`src/rtl/add_pkg.sv`:
```
// add_pkg: width helpers shared by the adder tree and its stages.
package add_pkg;
    function automatic int clog2(input int v);
        int r;
        r = 0;
        while ((1 << r) < v) r++;
        return r;
    endfunction
    function automatic int tree_w(input int iw, input int n);
        return iw + clog2(n);
    endfunction
    function automatic int acc_w(input int tw, input int acc_len);
        return tw + clog2(acc_len);
    endfunction
endpackage

```
`src/rtl/add_stage.sv`:
```
// add_stage: one registered level of the adder tree, P pairwise sums with a travelling valid bit.
module add_stage #(
    parameter int P = 2,
    parameter int W = 16
) (
    input  logic                 clk,
    input  logic                 rst_n,
    input  logic                 clear,
    input  logic                 in_valid,
    input  logic [2*P*W-1:0]     din,
    output logic                 out_valid,
    output logic [P*(W+1)-1:0]   dout
);
    logic [P*(W+1)-1:0] sum;
    for (genvar i = 0; i < P; i++) begin : g_pair
        assign sum[i*(W+1) +: W+1] = {din[2*i*W+W-1], din[2*i*W +: W]}
                                   + {din[(2*i+2)*W-1], din[(2*i+1)*W +: W]};
    end
    always_ff @(posedge clk or negedge rst_n) begin
        if (!rst_n) begin
            out_valid <= 1'b0;
            dout      <= '0;
        end else if (clear) begin
            out_valid <= 1'b0;
        end else begin
            out_valid <= in_valid;
            if (in_valid) dout <= sum;
        end
    end
endmodule

```
`src/rtl/add_tree_acc.sv`:
```
// add_tree_acc: pipelined signed adder tree over N channels with optional integrate-and-dump.
module add_tree_acc
    import add_pkg::*;
#(
    parameter int N       = 4,
    parameter int IW      = 16,
    parameter int ACC_LEN = 1,
    localparam int L      = clog2(N),
    localparam int TW     = tree_w(IW, N),
    localparam int OW     = acc_w(TW, ACC_LEN)
) (
    input  logic            clk,
    input  logic            rst_n,
    input  logic            clear,
    input  logic            in_valid,
    input  logic [N*IW-1:0] din,
    output logic            out_valid,
    output logic [OW-1:0]   dout
);
    localparam int CW = ACC_LEN > 1 ? clog2(ACC_LEN) : 1;

    if (N < 2 || (N & (N - 1)) != 0) begin : g_bad_n
        $error("add_tree_acc: N must be a power of two and at least 2");
    end
    if (ACC_LEN < 1) begin : g_bad_acc
        $error("add_tree_acc: ACC_LEN must be at least 1");
    end

    for (genvar s = 1; s <= L; s++) begin : g_stage
        localparam int P = N >> s;
        localparam int W = IW + s - 1;
        logic [2*P*W-1:0]   a;
        logic               va;
        logic [P*(W+1)-1:0] q;
        logic               v;
        if (s == 1) begin : g_first
            assign a  = din;
            assign va = in_valid;
        end else begin : g_next
            assign a  = g_stage[s-1].q;
            assign va = g_stage[s-1].v;
        end
        add_stage #(.P(P), .W(W)) u_stage (
            .clk(clk), .rst_n(rst_n), .clear(clear),
            .in_valid(va), .din(a), .out_valid(v), .dout(q)
        );
    end

    logic [TW-1:0]        tree_q;
    logic                 tree_v;
    logic [CW-1:0]        cnt;
    logic signed [OW-1:0] acc, ext, sum;
    logic                 last;

    assign tree_q = g_stage[L].q;
    assign tree_v = g_stage[L].v;
    assign ext    = OW'($signed(tree_q));
    assign sum    = (cnt == '0 ? '0 : acc) + ext;
    assign last   = cnt == CW'(ACC_LEN - 1);

    always_ff @(posedge clk or negedge rst_n) begin
        if (!rst_n) begin
            cnt       <= '0;
            acc       <= '0;
            dout      <= '0;
            out_valid <= 1'b0;
        end else if (clear) begin
            cnt       <= '0;
            acc       <= '0;
            dout      <= '0;
            out_valid <= 1'b0;
        end else begin
            out_valid <= tree_v && last;
            if (tree_v && last) begin
                dout <= sum;
                cnt  <= '0;
            end else if (tree_v) begin
                acc <= sum;
                cnt <= cnt + 1'b1;
            end
        end
    end
endmodule

```
`config.mk`:
```
export PLATFORM = asap7
export DESIGN_NAME = add_tree_acc
export DESIGN_NICKNAME = d
export VERILOG_FILES = /design/src/rtl/add_pkg.sv /design/src/rtl/add_stage.sv /design/src/rtl/add_tree_acc.sv
export SDC_FILE = /design/constraint.sdc
export NUM_CORES = 1
export LEC_CHECK = 0
export ABC_AREA = 1
export BUFFER_PORTS_ARGS = -buffer_cell BUFx4_ASAP7_75t_R
export CORE_MARGIN = 2.5
export CORE_UTILIZATION = 54
export CORNER = BC
export DETAILED_ROUTE_END_ITERATION = 7
export GPL_TIMING_DRIVEN = 0
export PLACE_DENSITY = 0.79
export SLEW_MARGIN = 5
export SYNTH_ARGS = -nofsm -noshare
export SYNTH_HDL_FRONTEND = slang
export SYNTH_HIERARCHICAL = 1
export SYNTH_MINIMUM_KEEP_SIZE = 0
export SYNTH_SLANG_ARGS = --single-unit
```
`constraint.sdc`:
```
# times in ps, capacitances in fF
create_clock -name clk -period 230 [get_ports clk]
set_input_delay 46 -clock clk [delete_from_list [all_inputs] [get_ports clk]]
set_output_delay 46 -clock clk [all_outputs]
set_load 2 [all_outputs]
```
---- Yosys cells after proc, flatten, opt, wreduce, memory -nomap -nowiden ----
Index checks and enable logic that the tools add are counted.
storage, ports and cells
  input port bits ......................... 68
  logic and storage cells ................. 35
  output and inout bits ................... 19
  register bits ........................... 92
cells by class
  mux-type cells .......................... 12
  bitwise logic cells ..................... 2
  $add $sub $neg .......................... 5
  reduce and logical (&&, ||, !) cells .... 7
  equal/unequal tests ..................... 1
operator list
  operator               count
  $mux W18               6
  $add A16 B16 Y17       2
  $add A17 B17 Y18       1
  $add A18 B18 Y18       1
  $mux W1                6
  $reduce_and A2 Y1      3
  $reduce_bool A2 Y1     2
  $reduce_bool A3 Y1     1
  $ne A2 B2 Y1 const B   1
  $not A1 Y1             2
  $add A1 B1 Y1 const B  1
  $logic_and A1 B1 Y1    1

---- Logic depth before layout (Yosys ltp) ----
Gate-level depths: netlist of the first run.
  depth after elaboration ................. 5
  mapped depth ............................ 13
  gate-level depth less buffers ........... 13

---- Cells and area by module ----
The synthesis of the first run kept the hierarchy.
by module, submodules not included
  module                          cells an instance  seq. area each (um^2)  area each (um^2)  instances
  add_stage (g_stage[1].u_stage)  431                13.268                 51.759            1
  add_tree_acc                    370                14.405                 46.423            1
  add_stage (g_stage[2].u_stage)  210                7.203                  26.244            1

---- Worst setup path before layout of the first run ----
OpenSTA, ideal clock, no wires.
  path kind ............................... reg-to-reg
  start point ............................. register g_stage[1].u_stage.dout[0]
  end point ............................... register g_stage[2].u_stage.dout[16]
  path buffers ............................ 0
  cell stages (with the launch flop) ...... 14
  setup slack ............................. -26.9 ps
  period minus slack after synthesis ...... 256.9 ps
  data arrival time ....................... 242.1 ps
  data required time ...................... 215.2 ps
  setup time .............................. 14.8 ps
  path through ............................ DFFASRHQNx1 -> INVx1 -> NAND2x1 -> INVx1 -> FAx1 -> INVx1 -> NAND3x1 -> AOI21x1 -> OAI21x1 -> OAI21x1 -> AO21x1 -> FAx1 -> NOR2x1 -> AO21x1
between the ends
  cells in the longest elaborated chain, start to end .. 1
RTL lines
  element                   line             RTL
  start: declaration        add_stage.sv:12  output logic [P*(W+1)-1:0] dout
  start signal: assignment  add_stage.sv:27  if (in_valid) dout <= sum;
  $add A17 B17 Y18          add_stage.sv:17  + {din[(2*i+2)*W-1], din[(2*i+1)*W +: W]};
  end signal: assignment    add_stage.sv:27
  end: declaration          add_stage.sv:12
No other way between the ends.
A chain may end at the register's enable or synchronous reset.

---- Worst setup path in the final report of the first run ----
  start point ............................. register g_stage[1].u_stage.dout[10]
  end point ............................... register g_stage[2].u_stage.dout[16]
The elaborated chain is that of the path after synthesis.

==> results.toml, run 1 <==
[outcome]
status = "complete, but fails checks"
violations = "negative setup slack"

[clock_tree]
clk_latency_ps = 50
cts_made_buffers = 9
root_buffer = "BUFx4"
clkTransAtPathRegs_ps = 22
clock_sinks = 92
cts_tree = "done"
cts_buffer_depth = 2
htreeDepth = 3
postCtsHoldBufs = 0

[power_and_ir_drop]
irDropWorstVdd_mv = 6.87
p_leak_nw = 87.4
p_per_area_nw_per_um2 = 19600

[die]
row_count = 55
die_area_sq_um = 407
boundaryPins = 87
initial_core_util = 0.554
coreArea_sq_um = 225
die_h_um = 20.2
die_w_um = 20.2

[logic_synthesis]
yosysSeqAreaShare = 0.280
syn_area_sq_um = 124
avgSynthCellArea_sq_um = 0.123
syn_inst = 1011
ys_warn_count = 34
yosysUniqueCellTypes = 39
ys_ff_latch = 92

[placement]
gp_congestion = 0.560
port_buffers = 86
dp.cells = 1296
place_ws_ps = -41.8
dpl.hpwl_um = 1860

[hold_path]
min_to = "g_stage[1].u_stage/dout[0]"
hold_path_class = "in2reg"
hold_depth = 3
hp-start = "din[16]"

[global_route]
grt_pass1_wl_um = 3620
grt_use_total = 0.0658
grt-ovfl-total = 0
grt_pass1_vias = 8019
grt_max_degree = 93

[route]
via_per_inst = 6.08
ant_nets = 0
routed_wl_um = 2170
avgRoutedWirePerCell_um = 1.60
vias = 8232
first_iter_violations = 140
dr.pass1.iters = 4
drc_errors = 0

[worst_setup_path]
path_class = "reg2reg"
slowest_stage = "DFFASRHQNx1"
cp_top_family = "simple AND/OR/NAND/NOR gates"
end_kind = "flip-flop"
crit_required_ps = 267
start_kind = "flip-flop"
worst_path_largest_cell_delay_ps = 51
reg2reg_to = "g_stage[2].u_stage/dout[16]"
worstPathArrival_ps = 294
critPathMaxFanout = 3
r2r-start = "g_stage[1].u_stage/dout[10]"
reg2reg_setup_slack_ps = -27
crit_buf_inv = 1
crit_top_cell = "NOR2x1"
crit_chain = "INVx1, XNOR2x1, NOR2x1, NAND2x2, OAI21x1, NOR2x1, OAI21x1, AO21x1, FAx1, NOR2x1, AO21x1"
reg2regPathDepth = 11

[layout]
layout-drive-gt1-share = 0.310
num-fill-cells = 1209
final_cells = 1355
antenna_cells = 0
fin_util = 0.656
layout.nets = 1315
synthToLayoutAreaGrowth_pct = 18.5

[timing]
hold_viol_final = 0
final_max_slew_viol_count = 0
setup_viol = 27
maxSlewHeadroom = 0.165
fmax_mhz = 3900
final.period_utilization = 1.12
tightest_slew_ps = 267
hold_ws_ps = 11.1
min_period_ps = 257
clock_skew_ps = 4.02
rsz0062_at_grt = "yes"
layout_setup_ws_ps = -26.6

[flow_run]
drv_cap = 0
[cells in the final DEF (no fill, tap or decap), drive strengths merged]
| master | count |
|---|---|
| DFFASRHQN | 92 |
| MAJ | 5 |
| OA211 | 1 |
| OR3 | 1 |
| AND4 | 1 |
| XOR2 | 52 |
| AOI21 | 83 |
| FA | 7 |
| NAND2 | 115 |
| TIEHI | 92 |
| INV | 178 |
| BUF | 160 |
| NOR2 | 152 |
| AND3 | 8 |
| OA21 | 8 |
| AO22 | 1 |
| OAI22 | 5 |
| XNOR2 | 32 |
| NAND3 | 7 |
| AOI211 | 2 |
| OR2 | 15 |
| NOR3 | 6 |
| AO21 | 88 |
| AND2 | 55 |
| OAI21 | 79 |
[how the worst max path moves through the flow]
stage                             endpoint  slack [ps]                        start  depth (start not counted)
2_1_floorplan  g_stage[2].u_stage/dout[16]         -24  g_stage[1].u_stage/dout[17]                         13
3_3_place_gp   g_stage[2].u_stage/dout[16]         -37  g_stage[1].u_stage/dout[17]                         13
3_5_place_dp   g_stage[2].u_stage/dout[16]         -42  g_stage[1].u_stage/dout[17]                         13
4_1_cts        g_stage[2].u_stage/dout[16]         -28   g_stage[1].u_stage/dout[0]                         13
5_1_grt        g_stage[2].u_stage/dout[16]         -36   g_stage[1].u_stage/dout[0]                         13
6_report       g_stage[2].u_stage/dout[16]         -27  g_stage[1].u_stage/dout[10]                         11
[logic make-up after synthesis]
kind of cell | Yosys count | synth area share
DFF | 92 | 0.280
buffers and inverters | 193 | 0.0771
xor gates and xnor gates | 84 | 0.111
other | 3 | 0.00105
and+or+nand+nor | 360 | 0.283
adders and majority gates | 12 | 0.0168
AOI/OAI and AO/OA | 267 | 0.231
[worst register-to-register path, stage delays in order, from the launching register on]
cell,delay [ps]
DFFASRHQNx1,51
INVx1,22
XNOR2x1,27
NOR2x1,23
NAND2x2,14
OAI21x1,9
NOR2x1,10
OAI21x1,11
AO21x1,20
FAx1,35
NOR2x1,10
AO21x1,13
[state kept, by name, indices dropped and copies added, names as in the netlist]
| name | count |
|---|---|
| g_stage.u_stage/dout | 52 |
| g_stage.u_stage/out_valid | 2 |
| acc | 18 |
| cnt | 1 |
| dout | 18 |
| out_valid | 1 |
[synthesized netlist by cell type, drive strengths merged]
cell type	number	area [sq um]
INV	174	7.86
NOR2	152	14.7
NAND2	115	11.1
DFFASRHQN	92	34.9
AO21	88	7.74
AOI21	83	9.68
OAI21	79	9.21
AND2	55	4.99
XOR2	52	8.47
XNOR2	32	5.32
BUF	19	1.74
OR2	15	1.40
AND3	8	0.700
OA21	8	0.816
FA	7	1.43
NAND3	7	1.12
NOR3	6	0.962
MAJ	5	0.656
OAI22	5	0.729
TIEHI	3	0.131
AOI211	2	0.350
AND4	1	0.102
AO22	1	0.131
OA211	1	0.117
OR3	1	0.0875
[power by group]
group | leakage, nW | internal [mW] | switching, mW
Clock | 1.33 | 0.151 | 0.215
Sequential | 10.4 | 0.706 | 0.0985
Combinational | 75.7 | 0.788 | 0.925
[what timing repair did]
| action | CTS | global route |
|---|---|---|
| cloned | 1 | 0 |
| gates resized for setup | 19 | 2 |
| setup endpoints to repair | 29 | 29 |
| pin swaps | 26 | 15 |
| setup buffers | 30 | 12 |
[metal layers]
layer  GRT usage  wire length (um)
M2         0.130               785
M3         0.146              1150
M4        0.0239               174
M5        0.0176                64
M6             0                 0
M7             0                 0
[area by class of cell]
cell class	instances	area (sq um)	area share
multi-input cells	723	80.8	0.549
flip-flops and latches	92	34.9	0.237
repair buffers	129	13.1	0.0890
inverters	174	7.86	0.0533
tie cells	92	4.02	0.0273
well taps	110	3.21	0.0218
plain buffers	19	1.74	0.0118
clock buffers	12	1.34	0.00910
clock inverters	4	0.379	0.00257
[metrics by stage]
stage          power (mW)  instance area [sq um]  TNS [ps]
2_1_floorplan        2.20                    128      -102
3_3_place_gp         2.39                    140      -575
3_5_place_dp         2.41                    140      -656
4_1_cts              2.86                    146      -279
5_1_grt              2.99                    147      -525
6_report             2.88                    147      -355
Note: power is estimated with default switching activity, not from simulation.
==> run 2: changes to the inputs <==
CORE_UTILIZATION = 55   (was 54)
PLACE_DENSITY = 0.77   (was 0.79)
clock period = 269 ps   (was 230 ps; I/O delays follow)
==> run 2 against run 1 <==
Effect of this change: the run now ends clean; flip-flop and latch count did not move; cell area fell by 2.9%; first-iteration DRC count fell by 2.9%; core utilization barely moved; power fell by 18%; global-route usage fell by 0.093 points.
==> results.toml, run 2 (synthesis gave the netlist of run 1 again) <==
[clock_tree]
clkTransAtPathRegs_ps = 22
root_buffer = "BUFx4"
postCtsHoldBufs = 0
clock_sinks = 92
htreeDepth = 3
cts_buffer_depth = 2
clk_latency_ps = 50
cts_made_buffers = 9
cts_tree = "done"

[outcome]
status = "completed"

[layout]
layout_common_cells = "INVx1 (159), NOR2x1 (128), NAND2x1 (97)"
fin_util = 0.656
antenna_cells = 0
mostFrequentLayoutCell = "INVx1"
layout.nets = 1283
largest_reg_flops = 52
layout-drive-gt1-share = 0.279
top_regs = "g_stage.u_stage/dout x52, acc x18, dout x18"
top_register = "g_stage.u_stage/dout"
synthToLayoutAreaGrowth_pct = 15.0

[worst_setup_path]
critPathMaxFanout = 2
worstPathArrival_ps = 298
end_kind = "flip-flop"
path_class = "reg2reg"
crit_required_ps = 305
worst_path_largest_cell_delay_ps = 48
start_kind = "flip-flop"
slowest_stage = "DFFASRHQNx1"
crit_chain = "INVx2, NAND2x1, INVx1, FAx1, INVx1, NAND3x1, AOI21x1, OAI21x1, OAI21x1, AO21x2, FAx1, NOR2x1, AO21x1"

[die]
die_h_um = 20.0
initial_core_util = 0.571
boundaryPins = 87
coreArea_sq_um = 218
row_count = 54
die_w_um = 20.0
die_area_sq_um = 402

[global_route]
grt_pass1_wl_um = 3550
grt_pass1_vias = 7767
grt-ovfl-total = 0
grt_max_degree = 93
grt_use_total = 0.0649

[hold_path]
hold_path_class = "in2reg"

[route]
dr.pass1.iters = 4
routed_wl_um = 2100
drc_errors = 0
first_iter_violations = 136
via_per_inst = 6.07
ant_nets = 0
vias = 8018
avgRoutedWirePerCell_um = 1.59

[timing]
setup_viol = 0
hold_viol_final = 0
final.period_utilization = 0.973
min_period_ps = 262
rsz0062_at_grt = "yes"
clock_skew_ps = 4.19
fmax_mhz = 3820
final_max_slew_viol_count = 0
maxSlewHeadroom = 0.282
tightest_slew_ps = 230

[flow_run]
drv_cap = 0

[power_and_ir_drop]
p_total_mw = 2.36
p_leak_nw = 81.6
irDropWorstVdd_mv = 5.79
p_per_area_nw_per_um2 = 16500

[placement]
dpl.hpwl_um = 1870
port_buffers = 86
gp_congestion = 0.568
## run 2: layout make-up
cell class | count | area [sq um]
buffer | 19 | 1.74
clock buffer | 10 | 1.15
clock inverter | 6 | 0.744
fill | 1256 | 74.9
inverter | 174 | 7.89
multi-input combinational | 723 | 79.8
sequential | 92 | 34.9
tap | 108 | 3.15
tie | 92 | 4.02
timing repair buffer | 97 | 9.74
## run 2: through the flow
| step | instances | TNS [ps] | instance area [sq um] | setup WS [ps] | hold slack (ps) |
|---|---|---|---|---|---|
| 4_1_cts | 1314 | 0 | 142 | 3.33 | 17.0 |
| 2_1_floorplan | 1100 | 0 | 128 | 12.1 | 36.9 |
| 5_1_grt | 1321 | -3.50 | 143 | -3.50 | 16.8 |
| 6_report | 1321 | 0 | 143 | 7.35 | 19.5 |
| 3_3_place_gp | 1294 | -2.57 | 140 | -2.57 | 38.2 |
| 3_5_place_dp | 1294 | -8.01 | 140 | -5.42 | 39.6 |
## run 2: timing repair
item	4_1_cts	5_1_grt
pin swaps	4	8
setup buffers	4	7
endpoints found under the setup margin	3	5
gates resized for setup	0	3
gates cloned	0	0
## run 2: per-layer routing
metal,global-route usage,wire [um],part of all wire,up-vias
M1,-,-,-,3401
M2,0.131,765,0.37,4316
M3,0.140,1090,0.52,254
M4,0.0240,169,0.081,45
M5,0.0187,69,0.033,2
M6,0,0,0,0
M7,0,0,0,-
## run 2: path summary, 6_finish.rpt
path	startpoint	end	slack [ps]	depth (start not counted)
max	g_stage[1].u_stage/dout[17]	g_stage[2].u_stage/dout[16]	7	13
min	din[16]	g_stage[1].u_stage/dout[0]	19	3
max reg2reg	g_stage[1].u_stage/dout[17]	g_stage[2].u_stage/dout[16]	7	13
min reg2reg	g_stage[2].u_stage/dout[0]	g_stage[2].u_stage/dout[0]	40	1
max in group asynchronous	rst_n	g_stage[2].u_stage/dout[4]	179	1
min in group asynchronous	rst_n	dout[14]	23	1
## run 2: power by group
group / switching (mW) / total [mW] / leakage, nW / internal, mW
sequential: 0.0836 / 0.687 / 10.4 / 0.603
clock: 0.191 / 0.312 / 1.32 / 0.121
combinational: 0.749 / 1.36 / 69.9 / 0.614
total: 1.02 / 2.36 / 81.6 / 1.34
## run 2: worst max-delay path: cells and delay by family (launching register included)
family / cells / cell delay, ps
AND/OR/NAND/NOR: 3 / 41
buffers and inverters: 3 / 33
adder cells (fa/ha/maj): 2 / 50
flip-flops: 1 / 48
AO/OA/AOI/OAI: 5 / 74
==> run 3: changes to the inputs <==
SETUP_SLACK_MARGIN = 10.0   (was not set)
==> run 3 against run 2 <==
Effect of this change: global-route usage is essentially flat; routed wire length grew 1.8%; via count grew 0.52%; clock skew grew 0.14 ps; sequential share of layout area shrank 0.34 points; hold slack lost 0.62 ps; power grew 1.0%; largest cell class unchanged; non-clock buffer count grew 19; clock power is essentially flat; count of clock-buffer cells in the layout is the same.
==> results.toml, run 3 (synthesis gave the netlist of run 1 again) <==
[placement]
dp.cells = 1294
port_buffers = 86
place_ws_ps = -5.42
dpl.hpwl_um = 1870
gp_congestion = 0.568

[global_route]
grt-ovfl-total = 0
grt_max_degree = 93
grt_use_total = 0.0653
grt_pass1_wl_um = 3570
grt_pass1_vias = 7811

[worst_setup_path]
start_kind = "flip-flop"
critPathMaxFanout = 2
end_kind = "flip-flop"
crit_required_ps = 305
crit_top_cell = "INVx1"
slowest_stage = "DFFASRHQNx1"
worst_path_largest_cell_delay_ps = 45
path_class = "reg2reg"
crit_chain = "INVx1, NAND2x1, INVx1, FAx1, INVx1, NAND3x1, AOI21x1, OAI21x1, OAI21x1, AO21x1, FAx1, NOR2x1, AO21x1"
worstPathArrival_ps = 294

[route]
ant_nets = 0
vias = 8060
routed_wl_um = 2130
first_iter_violations = 128
dr.pass1.iters = 4
avgRoutedWirePerCell_um = 1.59
drc_errors = 0
via_per_inst = 6.01

[outcome]
status = "completed"

[layout]
fin_util = 0.666
antenna_cells = 0
top_register = "g_stage.u_stage/dout"
layout_common_cells = "INVx1 (160), NOR2x1 (127), NAND2x1 (96)"
layout-drive-gt1-share = 0.291
final_cells = 1340
mostFrequentLayoutCell = "INVx1"
synthToLayoutAreaGrowth_pct = 16.7
largest_reg_flops = 52
num-fill-cells = 1252
layout.nets = 1302
top_regs = "g_stage.u_stage/dout x52, acc x18, dout x18"

[die]
die_area_sq_um = 402
coreArea_sq_um = 218
initial_core_util = 0.571
boundaryPins = 87
die_w_um = 20.0
row_count = 54
die_h_um = 20.0

[timing]
final_max_slew_viol_count = 0
maxSlewHeadroom = 0.289
rsz0062_at_grt = "yes"
final.period_utilization = 0.956
fmax_mhz = 3890
min_period_ps = 257
layout_setup_ws_ps = 11.7
setup_viol = 0
hold_viol_final = 0
hold_ws_ps = 18.9
tightest_slew_ps = 228
tns_ps = 0
clock_skew_ps = 4.32

[clock_tree]
cts_made_buffers = 9
postCtsHoldBufs = 0
clk_latency_ps = 51
cts_tree = "done"
root_buffer = "BUFx4"
clkTransAtPathRegs_ps = 23
clock_sinks = 92
cts_buffer_depth = 2
htreeDepth = 3

[flow_run]
drv_cap = 0

[power_and_ir_drop]
p_leak_nw = 84.4
p_per_area_nw_per_um2 = 16400
irDropWorstVdd_mv = 5.81

[hold_path]
hold_path_class = "in2async"
-- run 3: critical path: cells and delay by family, from the launching register on --
family                     cells  cell delay [ps]
and+or+nand+nor                3               39
DFF                            1               45
AOI/OAI and AO/OA              5               71
adders and majority gates      2               51
buffers and inverters          3               36
-- run 3: cell type report --
type,count,area (sq um),share of cell area
clock buffers,10,1.15,0.00793
multi-input cells,723,80.1,0.551
plain buffers,19,1.74,0.0119
well taps,108,3.15,0.0217
inverters,174,7.87,0.0542
flip-flops and latches,92,34.9,0.240
clock inverters,6,0.744,0.00512
repair buffers,116,11.6,0.0797
tie cells,92,4.02,0.0277
-- run 3: where the power goes --
| part | switching (mW) | internal (mW) |
|---|---|---|
| registers | 0.0835 | 0.603 |
| clock network | 0.191 | 0.121 |
| logic | 0.758 | 0.630 |
| total | 1.03 | 1.35 |
-- run 3: layer usage --
layer / wire [um] / vias up / global-route usage
M7: 0 / - / 0
M6: 0 / 0 / 0
M5: 74 / 2 / 0.0187
M4: 176 / 46 / 0.0244
M3: 1110 / 275 / 0.141
M2: 766 / 4299 / 0.132
M1: - / 3438 / -
-- run 3: worst paths after layout --
check / from / to / slack [ps] / cells past startpoint
min reg2reg: g_stage[2].u_stage/dout[0] / g_stage[2].u_stage/dout[0] / 40 / 1
min: rst_n / dout[14] / 19 / 1
max: g_stage[1].u_stage/dout[17] / g_stage[2].u_stage/dout[16] / 12 / 13
max reg2reg: g_stage[1].u_stage/dout[17] / g_stage[2].u_stage/dout[16] / 12 / 13
max in group asynchronous: rst_n / g_stage[2].u_stage/dout[4] / 177 / 1
min in group clk: din[16] / g_stage[1].u_stage/dout[0] / 19 / 3
-- run 3: repair_timing --
action / CTS / global route
resized for setup: 0 / 6
endpoints found under the setup margin: 13 / 16
cloned: 0 / 1
setup buffers: 12 / 17
pin swaps: 7 / 14
-- run 3: through the flow --
step                      instance area, sq um  power, mW
after global placement                     140       2.04
after global routing                       145       2.48
final                                      145       2.39
after detailed placement                   140       2.06
after CTS                                  143       2.37
after floorplan                            128       1.87
